$ cat src/rtl/sys_bus_arbiter.sv
// Single-port RAM arbiter: one grant per cycle with a fixed-priority port 0 and a round-robin
// group, one-cycle read return, and a free-running clock-enable strobe for the CPU.
module sys_bus_arbiter #(
   parameter int NUM_PORTS  = 3,
   parameter int ADDR_WIDTH = 11,
   parameter int DATA_WIDTH = 8,
   parameter int PRIO0      = 1,
   parameter int CE_DIV     = 2048
) (
   input  logic                            clk,
   input  logic                            reset,
   input  logic [NUM_PORTS-1:0]            req,
   input  logic [NUM_PORTS-1:0]            we,
   input  logic [NUM_PORTS*ADDR_WIDTH-1:0] addr,
   input  logic [NUM_PORTS*DATA_WIDTH-1:0] wdata,
   output logic [NUM_PORTS-1:0]            gnt,
   output logic [NUM_PORTS-1:0]            rvalid,
   output logic [DATA_WIDTH-1:0]           rdata,
   output logic [ADDR_WIDTH-1:0]           mem_addr,
   output logic                            mem_we,
   output logic [DATA_WIDTH-1:0]           mem_wdata,
   input  logic [DATA_WIDTH-1:0]           mem_rdata,
   output logic                            ce
);

   localparam int PW = $clog2(NUM_PORTS);
   localparam int CW = $clog2(CE_DIV) + 1;
   localparam logic [CW-1:0] CE_LAST = CW'(CE_DIV - 1);
   localparam logic [NUM_PORTS-1:0] RR_MASK = (PRIO0 != 0) ?
      {{(NUM_PORTS-1){1'b1}}, 1'b0} : {NUM_PORTS{1'b1}};

   logic [NUM_PORTS-1:0]  elig_s;
   logic [NUM_PORTS-1:0]  gnt_next_s;
   logic [PW-1:0]         cand_s [NUM_PORTS];
   logic [PW-1:0]         ptr_r;
   logic [PW-1:0]         ptr_next_s;
   logic [PW-1:0]         win_idx_s;
   logic                  win_valid_s;
   logic                  win_rr_s;
   logic                  hit_s;
   logic [NUM_PORTS-1:0]  gnt_r;
   logic [NUM_PORTS-1:0]  rvalid_r;
   logic [ADDR_WIDTH-1:0] mem_addr_r;
   logic                  mem_we_r;
   logic [DATA_WIDTH-1:0] mem_wdata_r;
   logic [CW-1:0]         ce_cnt_r;
   logic [CW-1:0]         ce_cnt_next_s;
   logic                  ce_r;

   // A port is masked in the cycle it holds a grant, so a stale request is never granted twice
   assign elig_s = req & ~gnt_r;

   // ptr_r is the first index the round-robin search looks at; candidates wrap modulo NUM_PORTS
   for (genvar k = 0; k < NUM_PORTS; k++) begin : g_cand
      logic [PW:0] sum_s;
      assign sum_s     = {1'b0, ptr_r} + (PW+1)'(k);
      assign cand_s[k] = (sum_s >= (PW+1)'(NUM_PORTS)) ?
                         PW'(sum_s - (PW+1)'(NUM_PORTS)) : sum_s[PW-1:0];
   end

   // Winner selection: port 0 first when prioritised, otherwise first eligible round-robin port
   always_comb begin
      win_valid_s = 1'b0;
      win_idx_s   = '0;
      win_rr_s    = 1'b0;
      hit_s       = 1'b0;
      if ((PRIO0 != 0) && elig_s[0]) begin
         win_valid_s = 1'b1;
         win_idx_s   = '0;
      end else begin
         for (int k = 0; k < NUM_PORTS; k++) begin
            hit_s       = !win_valid_s && elig_s[cand_s[k]] && RR_MASK[cand_s[k]];
            win_idx_s   = hit_s ? cand_s[k] : win_idx_s;
            win_valid_s = win_valid_s | hit_s;
         end
         win_rr_s = win_valid_s;
      end
   end

   assign ptr_next_s = (win_idx_s == PW'(NUM_PORTS - 1)) ? '0 : win_idx_s + PW'(1);
   assign gnt_next_s = win_valid_s ? (NUM_PORTS'(1) << win_idx_s) : '0;

   // Grant register, RAM request register and the one-cycle-late read-valid pulse
   always_ff @(posedge clk or posedge reset) begin
      if (reset) begin
         gnt_r       <= '0;
         rvalid_r    <= '0;
         mem_we_r    <= 1'b0;
         mem_addr_r  <= '0;
         mem_wdata_r <= '0;
         ptr_r       <= '0;
      end else begin
         gnt_r    <= gnt_next_s;
         rvalid_r <= mem_we_r ? '0 : gnt_r;
         mem_we_r <= win_valid_s & we[win_idx_s];
         if (win_valid_s) begin
            mem_addr_r  <= addr[win_idx_s*ADDR_WIDTH +: ADDR_WIDTH];
            mem_wdata_r <= wdata[win_idx_s*DATA_WIDTH +: DATA_WIDTH];
         end
         if (win_rr_s) begin
            ptr_r <= ptr_next_s;
         end
      end
   end

   assign ce_cnt_next_s = (ce_cnt_r == CE_LAST) ? '0 : ce_cnt_r + CW'(1);

   // ce is registered from the next count so it is high exactly while the counter sits at CE_DIV-1
   always_ff @(posedge clk or posedge reset) begin
      if (reset) begin
         ce_cnt_r <= '0;
         ce_r     <= 1'b0;
      end else begin
         ce_cnt_r <= ce_cnt_next_s;
         ce_r     <= (ce_cnt_next_s == CE_LAST);
      end
   end

   assign gnt       = gnt_r;
   assign rvalid    = rvalid_r;
   assign rdata     = mem_rdata;
   assign mem_addr  = mem_addr_r;
   assign mem_we    = mem_we_r;
   assign mem_wdata = mem_wdata_r;
   assign ce        = ce_r;

endmodule
$ cat config.mk
export PLATFORM = asap7
export DESIGN_NAME = sys_bus_arbiter
export DESIGN_NICKNAME = d
export VERILOG_FILES = /design/src/rtl/sys_bus_arbiter.sv
export SDC_FILE = /design/constraint.sdc
export NUM_CORES = 1
export LEC_CHECK = 0
export ABC_AREA = 0
export BUFFER_PORTS_ARGS = -buffer_cell BUFx4_ASAP7_75t_R
export CORE_UTILIZATION = 40
export CORNER = BC
export DETAILED_ROUTE_END_ITERATION = 12
export GPL_TIMING_DRIVEN = 0
export PLACE_DENSITY = 0.66
export SYNTH_ARGS = -nofsm -noshare
export SYNTH_HDL_FRONTEND = slang
export SYNTH_SLANG_ARGS = --single-unit
$ cat constraint.sdc
# times in ps, capacitances in fF
create_clock -name clk -period 230 [get_ports clk]
set_clock_uncertainty 5 [all_clocks]
set_input_delay 46 -clock clk [delete_from_list [all_inputs] [get_ports clk]]
set_output_delay 46 -clock clk [all_outputs]
set_load 0.5 [all_outputs]
Word-level counts from Yosys, hierarchy flattened
Index checks and enable logic that the tools add are counted.

storage, ports and cells
  register bits after elaboration = 41
  input port bits = 73
  logic and storage cells = 68
  output and inout bits = 35

operators by class
  multiply operators = 1
  bitwise logic cells = 5
  muxes and demuxes = 27
  shift-type cells = 3
  reductions and logical operators = 7
  equality and inequality tests = 3
  magnitude comparators = 7
  add/sub/neg operators = 7

operators with widths
  cell                                                                    count
  33-bit by 7-bit indexed part select with 11-bit output                  1
  12-bit by 11-bit == test with 1-bit output (second input constant)      2
  24-bit by 6-bit indexed part select with 8-bit output                   1
  2-bit 2-to-1 mux                                                        8
  1-bit binary-select mux with 2-bit select                               7
  12-bit by 1-bit adder with 12-bit output (second input constant)        1
  2-bit by 3-bit < comparator with 1-bit output (second input constant)   4
  12-bit 2-to-1 mux                                                       1
  1-bit 2-to-1 mux                                                        9
  3-bit by 2-bit >= comparator with 1-bit output (second input constant)  2
  2-bit by 4-bit multiplier with 6-bit output (second input constant)     1
  3-bit 2-to-1 mux                                                        2
  2-bit subtractor (second input constant)                                3
  1-bit logical AND                                                       5
  2-bit by 1-bit adder with 3-bit output (second input constant)          1
  2-bit by 2-bit adder with 3-bit output (second input constant)          1
  3-bit bitwise AND                                                       1
  3-bit inverter                                                          1
  1-bit by 2-bit << shifter with 3-bit output (first input constant)      1
  2-bit by 1-bit adder with 2-bit output (second input constant)          1
  2-bit == test (second input constant)                                   1
  2-bit >= comparator (second input constant)                             1
  1-bit zero test                                                         2
  1-bit OR                                                                2
  1-bit bitwise AND                                                       1

Depth between registers and ports, before layout
Gate-level depths: netlist (run 1).

  depth in word-level cells = 17
  gate-level depth with buffers = 5
  gate-level depth less buffers = 4

Least setup slack after synthesis (run 1)
OpenSTA, ideal clock, no wires.

  kind = reg-to-reg
  from = register ce_cnt_r[0]
  to = register ce_r (netlist: ce)
  data arrival time = 178.1 ps
  path buffers = 0
  cell stages (with the launch flop) = 5
  library setup time = 14.9 ps
  data required time = 210.1 ps
  period minus slack after synthesis = 198.0 ps
  setup slack = 32.0 ps
  cell sequence = DFFASRHQNx1 > OR5x2 > OR3x1 > XOR2x2 > AND4x2

on the way
  word-level cells in the longest chain between the ends = 3
  elaborated cells between the ends (all ways) = 4
  those cells by class = 1 x add/sub; 2 x eq/ne; 1 x mux

ends and longest elaborated chain
  what                                                                                                    line  text
  start, declared                                                                                         46    logic [CW-1:0] ce_cnt_r;
  start signal, assigned                                                                                  114   ce_cnt_r <= ce_cnt_next_s;
  12-bit by 1-bit adder with 12-bit output or 12-bit by 11-bit == test with 1-bit output (tied branches)  106   assign ce_cnt_next_s = (ce_cnt_r == CE_LAST) ? '0 : ce_cnt_r + CW'(1);
  12-bit 2-to-1 mux (*)                                                                                   106
  via ce_cnt_next_s[9]                                                                                    47    logic [CW-1:0] ce_cnt_next_s;
  12-bit by 11-bit == test with 1-bit output (*)                                                          115   ce_r <= (ce_cnt_next_s == CE_LAST);
  end signal, assigned                                                                                    115
  end, declared                                                                                           48    logic ce_r;

The timed path passes the listed nets; every way through them passes the cells marked *.
A chain may end at the register's enable or synchronous reset.

Worst setup path after layout (run 1)
Same ends and word-level chain as after synthesis.

==> results of run 1 <==
where the power goes:
| part | switching, mW | leakage [nW] | total [mW] | internal (mW) |
|---|---|---|---|---|
| sequential | 0.0128 | 4.67 | 0.265 | 0.253 |
| clock | 0.0849 | 0.718 | 0.179 | 0.0936 |
| combinational | 0.122 | 19.4 | 0.314 | 0.192 |
| total | 0.220 | 24.8 | 0.758 | 0.538 |
layout make-up:
| cell class | count | share of cell area |
|---|---|---|
| Timing Repair Buffer | 99 | 0.2032 |
| Tie cell | 41 | 0.03606 |
| Multi-Input combinational cell | 125 | 0.3228 |
| Sequential cell | 41 | 0.3125 |
| Tap cell | 68 | 0.03987 |
| Buffer | 25 | 0.03841 |
| Inverter | 33 | 0.02902 |
| Clock buffer | 8 | 0.01818 |
layer usage:
metal  share of wire  track usage
M7                 0            0
M6                 0            0
M5              0.10      0.04437
M4              0.13      0.03449
M3              0.45       0.1503
M2              0.32       0.1548
how the worst max path moves through the flow:
stage                           from                       end  slack, ps  cells after the start
2_1_floorplan  ce_cnt_r[0]$_DFF_PP0_              ce$_DFF_PP0_         32                      4
3_3_place_gp                  req[0]  mem_addr[10]$_DFFE_PP0P_         21                      6
3_5_place_dp                  req[0]  mem_wdata[1]$_DFFE_PP0P_         20                      6
4_1_cts        ce_cnt_r[0]$_DFF_PP0_              ce$_DFF_PP0_         22                      4
5_1_grt        ce_cnt_r[0]$_DFF_PP0_              ce$_DFF_PP0_         17                      4
6_report       ce_cnt_r[0]$_DFF_PP0_              ce$_DFF_PP0_         23                      4
cells by family (layout without fill, tap and decap cells):
logic type / after synthesis / in the layout / share of synthesized area
other: 1 / 41 / 0.001250
AOI/OAI and AO/OA: 69 / 69 / 0.2971
DFF: 41 / 41 / 0.4442
and+or+nand+nor: 49 / 49 / 0.1296
xor gates and xnor gates: 7 / 7 / 0.03208
buffers and inverters: 58 / 165 / 0.09583
flip-flops by register name, indices dropped and copies added (netlist names):
| register | cells |
|---|---|
| ce_cnt_r | 12 |
| mem_addr | 11 |
| mem_wdata | 8 |
| gnt | 3 |
| rvalid | 3 |
| ptr_r | 2 |
| ce | 1 |
| mem_we | 1 |
through the flow:
| step | instances | instance area, sq um | setup slack [ps] | hold WS (ps) |
|---|---|---|---|---|
| floorplan | 265 | 36.74 | 31.98 | 37.82 |
| global placement | 432 | 48.83 | 20.74 | 39.93 |
| detailed placement | 432 | 48.83 | 19.61 | 40.00 |
| CTS | 440 | 49.73 | 22.43 | 27.85 |
| global route | 440 | 49.73 | 17.24 | 25.98 |
| finish | 440 | 49.73 | 22.84 | 28.22 |
cell usage in the layout, fill, tap and decap left out, types with 2 or more instances in the layout:
master,count
XOR2x2,7
AND2x2,8
OR2x2,4
INVx1,33
OA31x2,21
AND3x1,20
BUFx12,2
BUFx4,99
OA21x2,21
OR3x1,6
NOR2x1,3
TIEHIx1,41
NAND2x1,2
BUFx2,29
OA33x2,19
DFFASRHQNx1,41
OAI21x1,4
AO21x1,2
worst min-delay path: stages:
cell,delay [ps]
BUFx4,15
AND3x1,11
OA31x2,15
==> flow_summary_export.csv, run 1 <==
group,metric,value,unit
detailed_routing,wl_per_cell,1.834,microns
floorplanning,ioPinCount,108,
yosys,ys.flop_type,"DFFASRHQNx1",
clock_tree,cts_buffers,5,
detailed_routing,initialDrtViolationCount,28,
clock_tree,htreeDepth,2,
critical_path,cp.arrival,231,ps
detailed_routing,wl_m2,256,microns
timing,worstMarginPinSlew,250.8,ps
critical_path,worst_path_max_delay_cell,"DFFASRHQNx1",
pwr,cellLeakagePower,24.76,nW
clock_tree,cts-root-buf,"BUFx2",
clock_tree,hold_buffers,0,
final_layout,nFillCells,454,
placed_design,dpl.hpwl,633.3,microns
final_layout,regArea,15.54,sq um
hold_path,hold_depth,3,
critical_path,crit_buf_inv,0,
timing,finalCriticalPeriod,207.2,ps
critical_path,timing.rr.end,"ce$_DFF_PP0_",
clock_tree,clkLatencyLatePin,40,ps
final_layout,drive_gt1_frac,0.5806,
critical_path,setup.worst_path.start_class,"register",
timing,drv_slew,0,
clock_tree,clock_sinks,41,
timing,fmax,4827,MHz
final_layout,post-route-util,0.5833,
critical_path,required,254,ps
detailed_routing,drt_wl_total,807,microns
detailed_routing,vias,2770,
detailed_routing,wl_m4,101,microns
global_routing,grt_pass1_vias,2793,
hold_path,min_to,"mem_wdata[7]$_DFFE_PP0P_",
timing,post-route-period-util,0.9007,
pwr,cellPowerDensity,15240,mW/mm^2
timing,finalSetupTns,0,ps
detailed_routing,ant_nets,0,
critical_path,crit_fanout,6,
yosys,yosysTopAreaCellShare,0.4442,
clock_tree,cts_tree,"built",
floorplanning,dieArea,128.9,sq um
pwr,power,0.7579,mW
yosys,yosys-top-cells-area,"DFFASRHQNx1 (44%), OA31x2 (13%), OA33x2 (7.9%)",
critical_path,crit_chain,"OR5x2, OR3x1, XOR2x2, AND4x2",
critical_path,critPathKind,"register to register",
yosys,ys_ff_latch,41,
global_routing,grt_max_degree,42,
detailed_routing,m3WireLength,367,microns
detailed_routing,drc,0,
timing,rsz0062_at_grt,"false",
floorplanning,initial_core_util,0.4104,
clock_tree,ctsResizeCount,0,
timing,finalSetupViolCount,0,
yosys,avgSynthCellArea,0.1555,sq um
critical_path,rrSetupSlack,23,ps
global_routing,grt_pass1_wl,1.260,mm
yosys,ys_seq_area_frac,0.4442,
timing,hold_viol,0,
final_layout,final_nets,444,
final_layout,areaGrowthSynthToFinish,42.13,%
floorplanning,core_area,85.26,sq um
hold_path,hold_path_class,"input port to register",
floorplanning,fp.dieW,11.35,microns
yosys,ys_warn_count,1,
global_routing,grt_usage,0.07759,
placed_design,port_buffers,99,
timing,relSlewSlack,0.2163,
clock_tree,cts_buffer_depth,2,
hold_path,hp-start,"wdata[15]",
yosys,yosysMostFrequentCell,"DFFASRHQNx1",
detailed_routing,first_pass_iters,3,
final_layout,n_antenna_cell,0,
clock_tree,clk_pin_slew,27,ps
global_routing,overflow,0,
pwr,peakVddDrop,4.028,mV
critical_path,critical_path.max_stage_delay,60,ps
yosys,yosysTopAreaCell,"DFFASRHQNx1",
floorplanning,die_y,11.35,microns
floorplanning,rows,34,
clock_tree,postCtsSetupRepairBufs,0,
yosys,syn_area,34.99,sq um
job,maxCapViolCount,0,
placed_design,place.gp.congestion,0.5196,
critical_path,worstReg2RegStart,"ce_cnt_r[0]$_DFF_PP0_",
detailed_routing,vias_per_cell,6.295,
yosys,netlist_instances,225,
outcome,status,"completed",
yosys,ys_top_cells_by_count,"DFFASRHQNx1 (41), INVx1 (33), BUFx2 (23)",
yosys,synthArstFlopShare,1.000,
final_layout,multi_input_area,16.05,sq um
critical_path,end_kind,"register",
yosys,ys_types,26,
critical_path,reg2reg_depth,4,
critical_path,cpLargestDelayFamily,"simple AND/OR/NAND/NOR gates",
(Power assumes the default switching activity.)
==> run 2, diff against run 1 <==
--- a/config.mk
+++ b/config.mk
@@ -7,11 +7,11 @@
 export LEC_CHECK = 0
 export ABC_AREA = 0
 export BUFFER_PORTS_ARGS = -buffer_cell BUFx4_ASAP7_75t_R
-export CORE_UTILIZATION = 40
+export CORE_UTILIZATION = 50
 export CORNER = BC
 export DETAILED_ROUTE_END_ITERATION = 12
 export GPL_TIMING_DRIVEN = 0
-export PLACE_DENSITY = 0.66
+export PLACE_DENSITY = 0.8
 export SYNTH_ARGS = -nofsm -noshare
 export SYNTH_HDL_FRONTEND = slang
 export SYNTH_SLANG_ARGS = --single-unit
==> flow_summary_export.csv, run 2 (synthesis gave the netlist of run 1 again) <==
group,metric,value,unit
outcome,status,"completed",
global_routing,grt_max_degree,42,
detailed_routing,first_pass_iters,4,
critical_path,crit_start,"ce_cnt_r[0]$_DFF_PP0_",
pwr,p_comb_frac,0.424,
detailed_routing,ant_nets,0,
floorplanning,fp.dieW,10.37,microns
clock_tree,clkLatencyLatePin,41,ps
pwr,power_frac_clock,0.219,
timing,finalCriticalPeriod,208.9,ps
critical_path,crit_chain,"OR5x2, OR3x1, XOR2x2, AND4x2",
final_layout,final_nets,444,
placed_design,dpl.hpwl,628.1,microns
placed_design,port_buffers,99,
final_layout,nFillCells,356,
critical_path,cpLargestDelayFamily,"simple AND/OR/NAND/NOR gates",
critical_path,reg2reg_depth,4,
pwr,p_int,0.5101,mW
timing,drv_slew,0,
pwr,cellLeakagePower,24.63,nW
critical_path,critical_path.max_stage_delay,61,ps
clock_tree,clk_pin_slew,31,ps
hold_path,hold_path_class,"input port to register",
detailed_routing,wl_per_cell,1.838,microns
final_layout,most-common-layout-cells,"BUFx4 (99), DFFASRHQNx1 (41), TIEHIx1 (41)",
final_layout,largest-register,"ce_cnt_r",
pwr,cellPowerDensity,15030,mW/mm^2
timing,rsz0062_at_grt,"false",
critical_path,worst_path_max_delay_cell,"DFFASRHQNx1",
final_layout,areaGrowthSynthToFinish,41.13,%
critical_path,cp.arrival,233,ps
floorplanning,rows,30,
critical_path,cp_num_cells,4,
global_routing,grt_pass1_wl,1.256,mm
placed_design,place.gp.congestion,0.5294,
critical_path,setup.worst_path.start_class,"register",
critical_path,worstReg2RegStart,"ce_cnt_r[0]$_DFF_PP0_",
floorplanning,die_y,10.37,microns
detailed_routing,vias_per_cell,6.456,
timing,post-route-period-util,0.9084,
detailed_routing,vias,2789,
clock_tree,cts-root-buf,"BUFx2",
detailed_routing,drt_wl_total,794,microns
clock_tree,ctsResizeCount,0,
clock_tree,htreeDepth,2,
final_layout,largest_reg_flops,12,
timing,worstMarginPinSlew,248.0,ps
floorplanning,initial_core_util,0.5195,
global_routing,grt_pass1_vias,2772,
clock_tree,clock_sinks,41,
final_layout,final_common_cell,"BUFx4",
floorplanning,ioPinCount,108,
detailed_routing,wl_m4,83,microns
timing,whs,25.88,ps
hold_path,hold_depth,3,
critical_path,crit_buf_inv,0,
clock_tree,postCtsSetupRepairBufs,0,
pwr,netSwitchingPower,0.2321,mW
critical_path,required,254,ps
pwr,seq_power_share,0.358,
critical_path,crit_fanout,6,
timing,fmax,4786,MHz
timing,relSlewSlack,0.2249,
detailed_routing,wl_m2,245,microns
detailed_routing,m3WireLength,373,microns
detailed_routing,initialDrtViolationCount,96,
clock_tree,cts_buffer_depth,2,
clock_tree,cts_buffers,5,
critical_path,end_kind,"register",
clock_tree,hold_buffers,0,
timing,finalSetupViolCount,0,
final_layout,drive_gt1_frac,0.5806,
floorplanning,dieArea,107.4,sq um
global_routing,grt_usage,0.09172,
pwr,sw_frac_of_total,0.3127,
job,maxCapViolCount,0,
hold_path,hp-start,"addr[13]",
global_routing,overflow,0,
pwr,peakVddDrop,4.520,mV
timing,finalSetupTns,0,ps
detailed_routing,drc,0,
clock_tree,cts_tree,"built",
final_layout,n_antenna_cell,0,
timing,hold_viol,0,
critical_path,critPathKind,"register to register",
floorplanning,core_area,67.36,sq um
run 2: cell count changes in the layout (fill, tap and decap cells not counted):
cell / before / now
BUFx12: 2 / 1
BUFx2: 29 / 28
INVx4: 0 / 1
INVx5: 0 / 1
run 2: worst paths after layout:
check / to / slack, ps
min reg2reg: ce_cnt_r[0]$_DFF_PP0_ / 39
max: ce$_DFF_PP0_ / 21
min: mem_addr[2]$_DFFE_PP0P_ / 26
max reg2reg: ce$_DFF_PP0_ / 21
max in group asynchronous: mem_addr[7]$_DFFE_PP0P_ / 115
min in group asynchronous: mem_addr[2]$_DFFE_PP0P_ / 63
run 2: final cells by class:
class | count | area [sq um] | area share
multi-input combinational | 125 | 16.05 | 0.3251
sequential | 41 | 15.54 | 0.3147
timing repair buffer | 99 | 10.10 | 0.2046
buffer | 25 | 1.910 | 0.03868
tie | 41 | 1.793 | 0.03632
tap | 60 | 1.750 | 0.03543
inverter | 33 | 1.443 | 0.02923
clock buffer | 6 | 0.5978 | 0.01211
clock inverter | 2 | 0.1895 | 0.003838
run 2: worst min-delay path, cell delays in order:
cell and delay, ps:
BUFx4 15, AND3x1 11, OA31x2 16
run 2: power groups by stage:
stage	clock, mW	combinational [mW]	sequential (mW)
3_5_place_dp	0	0.314	0.272
5_1_grt	0.172	0.327	0.267
2_1_floorplan	0	0.191	0.270
6_report	0.162	0.314	0.265
3_3_place_gp	0	0.312	0.272
4_1_cts	0.164	0.315	0.266
run 2: metal layers:
metal  vias up  part of all wire  GRT usage
M7           -                 0          0
M6           0                 0          0
M5           0              0.11    0.06576
M4          84              0.10    0.03161
M3         199              0.47     0.1736
M2        1457              0.31     0.1834
M1        1049                 -          -
run 2: per-stage QoR:
stage                     utilization  worst slack, ps  cell area, sq um  total power [mW]  instances
after global placement         0.7214            20.78             48.60            0.5832        424
after floorplan                     -            31.98             36.74            0.4615        265
after global routing           0.7331            16.00             49.38            0.7661        432
after CTS                      0.7331            20.89             49.38            0.7445        432
final                          0.7331            21.06             49.38            0.7422        432
after detailed placement       0.7214            22.43             48.60            0.5865        424
==> run 3, diff against run 2 <==
--- a/config.mk
+++ b/config.mk
@@ -11,6 +11,8 @@
 export CORNER = BC
 export DETAILED_ROUTE_END_ITERATION = 12
 export GPL_TIMING_DRIVEN = 0
+export HOLD_SLACK_MARGIN = 8.0
+export MAX_ROUTING_LAYER = M5
 export PLACE_DENSITY = 0.8
 export SYNTH_ARGS = -nofsm -noshare
 export SYNTH_HDL_FRONTEND = slang
==> flow_summary_export.csv, run 3 (synthesis gave the netlist of run 1 again) <==
group,metric,value,unit
global_routing,grt_pass1_vias,2755,
pwr,power,0.7412,mW
detailed_routing,initialDrtViolationCount,100,
detailed_routing,vias,2810,
timing,relSlewSlack,0.2316,
placed_design,dpl.hpwl,628.1,microns
placed_design,port_buffers,99,
floorplanning,ioPinCount,108,
floorplanning,die_y,10.37,microns
timing,hold_viol,0,
timing,finalCriticalPeriod,208.2,ps
pwr,peakVddDrop,4.501,mV
critical_path,end_kind,"register",
clock_tree,cts_buffer_depth,2,
clock_tree,clock_sinks,41,
final_layout,areaGrowthSynthToFinish,41.13,%
critical_path,crit_fanout,6,
final_layout,largest_reg_flops,12,
clock_tree,ctsResizeCount,0,
clock_tree,clkLatencyLatePin,42,ps
detailed_routing,drc,0,
floorplanning,core_area,67.36,sq um
global_routing,overflow,0,
clock_tree,postCtsSetupRepairBufs,0,
timing,whs,26.08,ps
timing,setup_ws,21.78,ps
job,maxCapViolCount,0,
global_routing,grt_max_degree,42,
clock_tree,clk_pin_slew,31,ps
placed_design,place_ws,22.36,ps
clock_tree,cts_tree,"built",
critical_path,critPathKind,"register to register",
global_routing,grt_usage,0.1193,
critical_path,crit_chain,"OR5x2, OR3x1, XOR2x2, AND4x2",
final_layout,fin_area,49.38,sq um
detailed_routing,first_pass_iters,4,
detailed_routing,wl_m2,257,microns
final_layout,n_antenna_cell,0,
placed_design,place.gp.congestion,0.5681,
timing,finalSetupViolCount,0,
critical_path,required,254,ps
final_layout,largest-register,"ce_cnt_r",
timing,drv_slew,0,
clock_tree,htreeDepth,2,
final_layout,nFillCells,356,
clock_tree,cts_buffers,5,
pwr,cellLeakagePower,24.63,nW
final_layout,post-route-util,0.7331,
final_layout,final_nets,444,
timing,post-route-period-util,0.9053,
final_layout,fin_cells,432,
timing,finalSetupTns,0,ps
critical_path,setup.worst_path.start_class,"register",
detailed_routing,m3WireLength,372,microns
timing,fmax,4803,MHz
detailed_routing,wl_m4,76,microns
detailed_routing,vias_per_cell,6.505,
detailed_routing,wl_per_cell,1.822,microns
outcome,status,"completed",
timing,rsz0062_at_grt,"false",
detailed_routing,drt_wl_total,787,microns
critical_path,cp.arrival,232,ps
critical_path,critical_path.max_stage_delay,61,ps
placed_design,place_area,48.60,sq um
critical_path,cpLargestDelayFamily,"simple AND/OR/NAND/NOR gates",
timing,worstMarginPinSlew,245.9,ps
clock_tree,cts-root-buf,"BUFx2",
detailed_routing,ant_nets,0,
placed_design,placedCellCount,424,
floorplanning,rows,30,
critical_path,crit_buf_inv,0,
final_layout,most-common-layout-cells,"BUFx4 (99), DFFASRHQNx1 (41), TIEHIx1 (41)",
final_layout,drive_gt1_frac,0.5806,
floorplanning,fp.dieW,10.37,microns
floorplanning,initial_core_util,0.5195,
final_layout,final_common_cell,"BUFx4",
hold_path,hold_path_class,"input port to register",
critical_path,worst_path_max_delay_cell,"DFFASRHQNx1",
floorplanning,dieArea,107.4,sq um
clock_tree,hold_buffers,0,
pwr,cellPowerDensity,15010,mW/mm^2
global_routing,grt_pass1_wl,1.263,mm
run 3: cell counts in the layout (fill, tap and decap cells not counted):
Identical to the previous run, type by type.
run 3: final timing paths:
check	slack, ps	to	from	cells after the start
worst max register to register	22	ce$_DFF_PP0_	ce_cnt_r[0]$_DFF_PP0_	4
max in group asynchronous	116	mem_addr[7]$_DFFE_PP0P_	reset	2
worst max-delay path	22	ce$_DFF_PP0_	ce_cnt_r[0]$_DFF_PP0_	4
min in group asynchronous	63	mem_addr[2]$_DFFE_PP0P_	reset	2
worst min-delay path	26	mem_addr[2]$_DFFE_PP0P_	addr[13]	3
worst min register to register	39	ce_cnt_r[0]$_DFF_PP0_	ce_cnt_r[0]$_DFF_PP0_	0
run 3: tightest hold or removal path: cells and delay by family:
family	cells	cell delay (ps)
and+or+nand+nor	1	11
buffers and inverters	1	15
AOI/OAI and AO/OA	1	15
run 3: cell type report:
| class | count | area [sq um] | area share |
|---|---|---|---|
| repair buffers | 99 | 10.10 | 0.2046 |
| flip-flops and latches | 41 | 15.54 | 0.3147 |
| multi-input cells | 125 | 16.05 | 0.3251 |
| plain buffers | 25 | 1.910 | 0.03868 |
| clock buffers | 6 | 0.5978 | 0.01211 |
| inverters | 33 | 1.443 | 0.02923 |
| tie cells | 41 | 1.793 | 0.03632 |
| well taps | 60 | 1.750 | 0.03543 |
| clock inverters | 2 | 0.1895 | 0.003838 |
run 3: metal layers:
metal | global-route usage | part of all wire | vias to the layer above
M1 | - | - | 1049
M2 | 0.1923 | 0.33 | 1449
M3 | 0.1750 | 0.47 | 232
M4 | 0.02529 | 0.097 | 80
M5 | 0.05996 | 0.10 | 0
M6 | - | 0 | 0
M7 | - | 0 | -
run 3: report_power, final:
part / switching [mW] / internal [mW] / total, mW
clock: 0.0958 / 0.0660 / 0.162
combinational: 0.122 / 0.192 / 0.314
sequential: 0.0128 / 0.253 / 0.265
total: 0.231 / 0.510 / 0.741
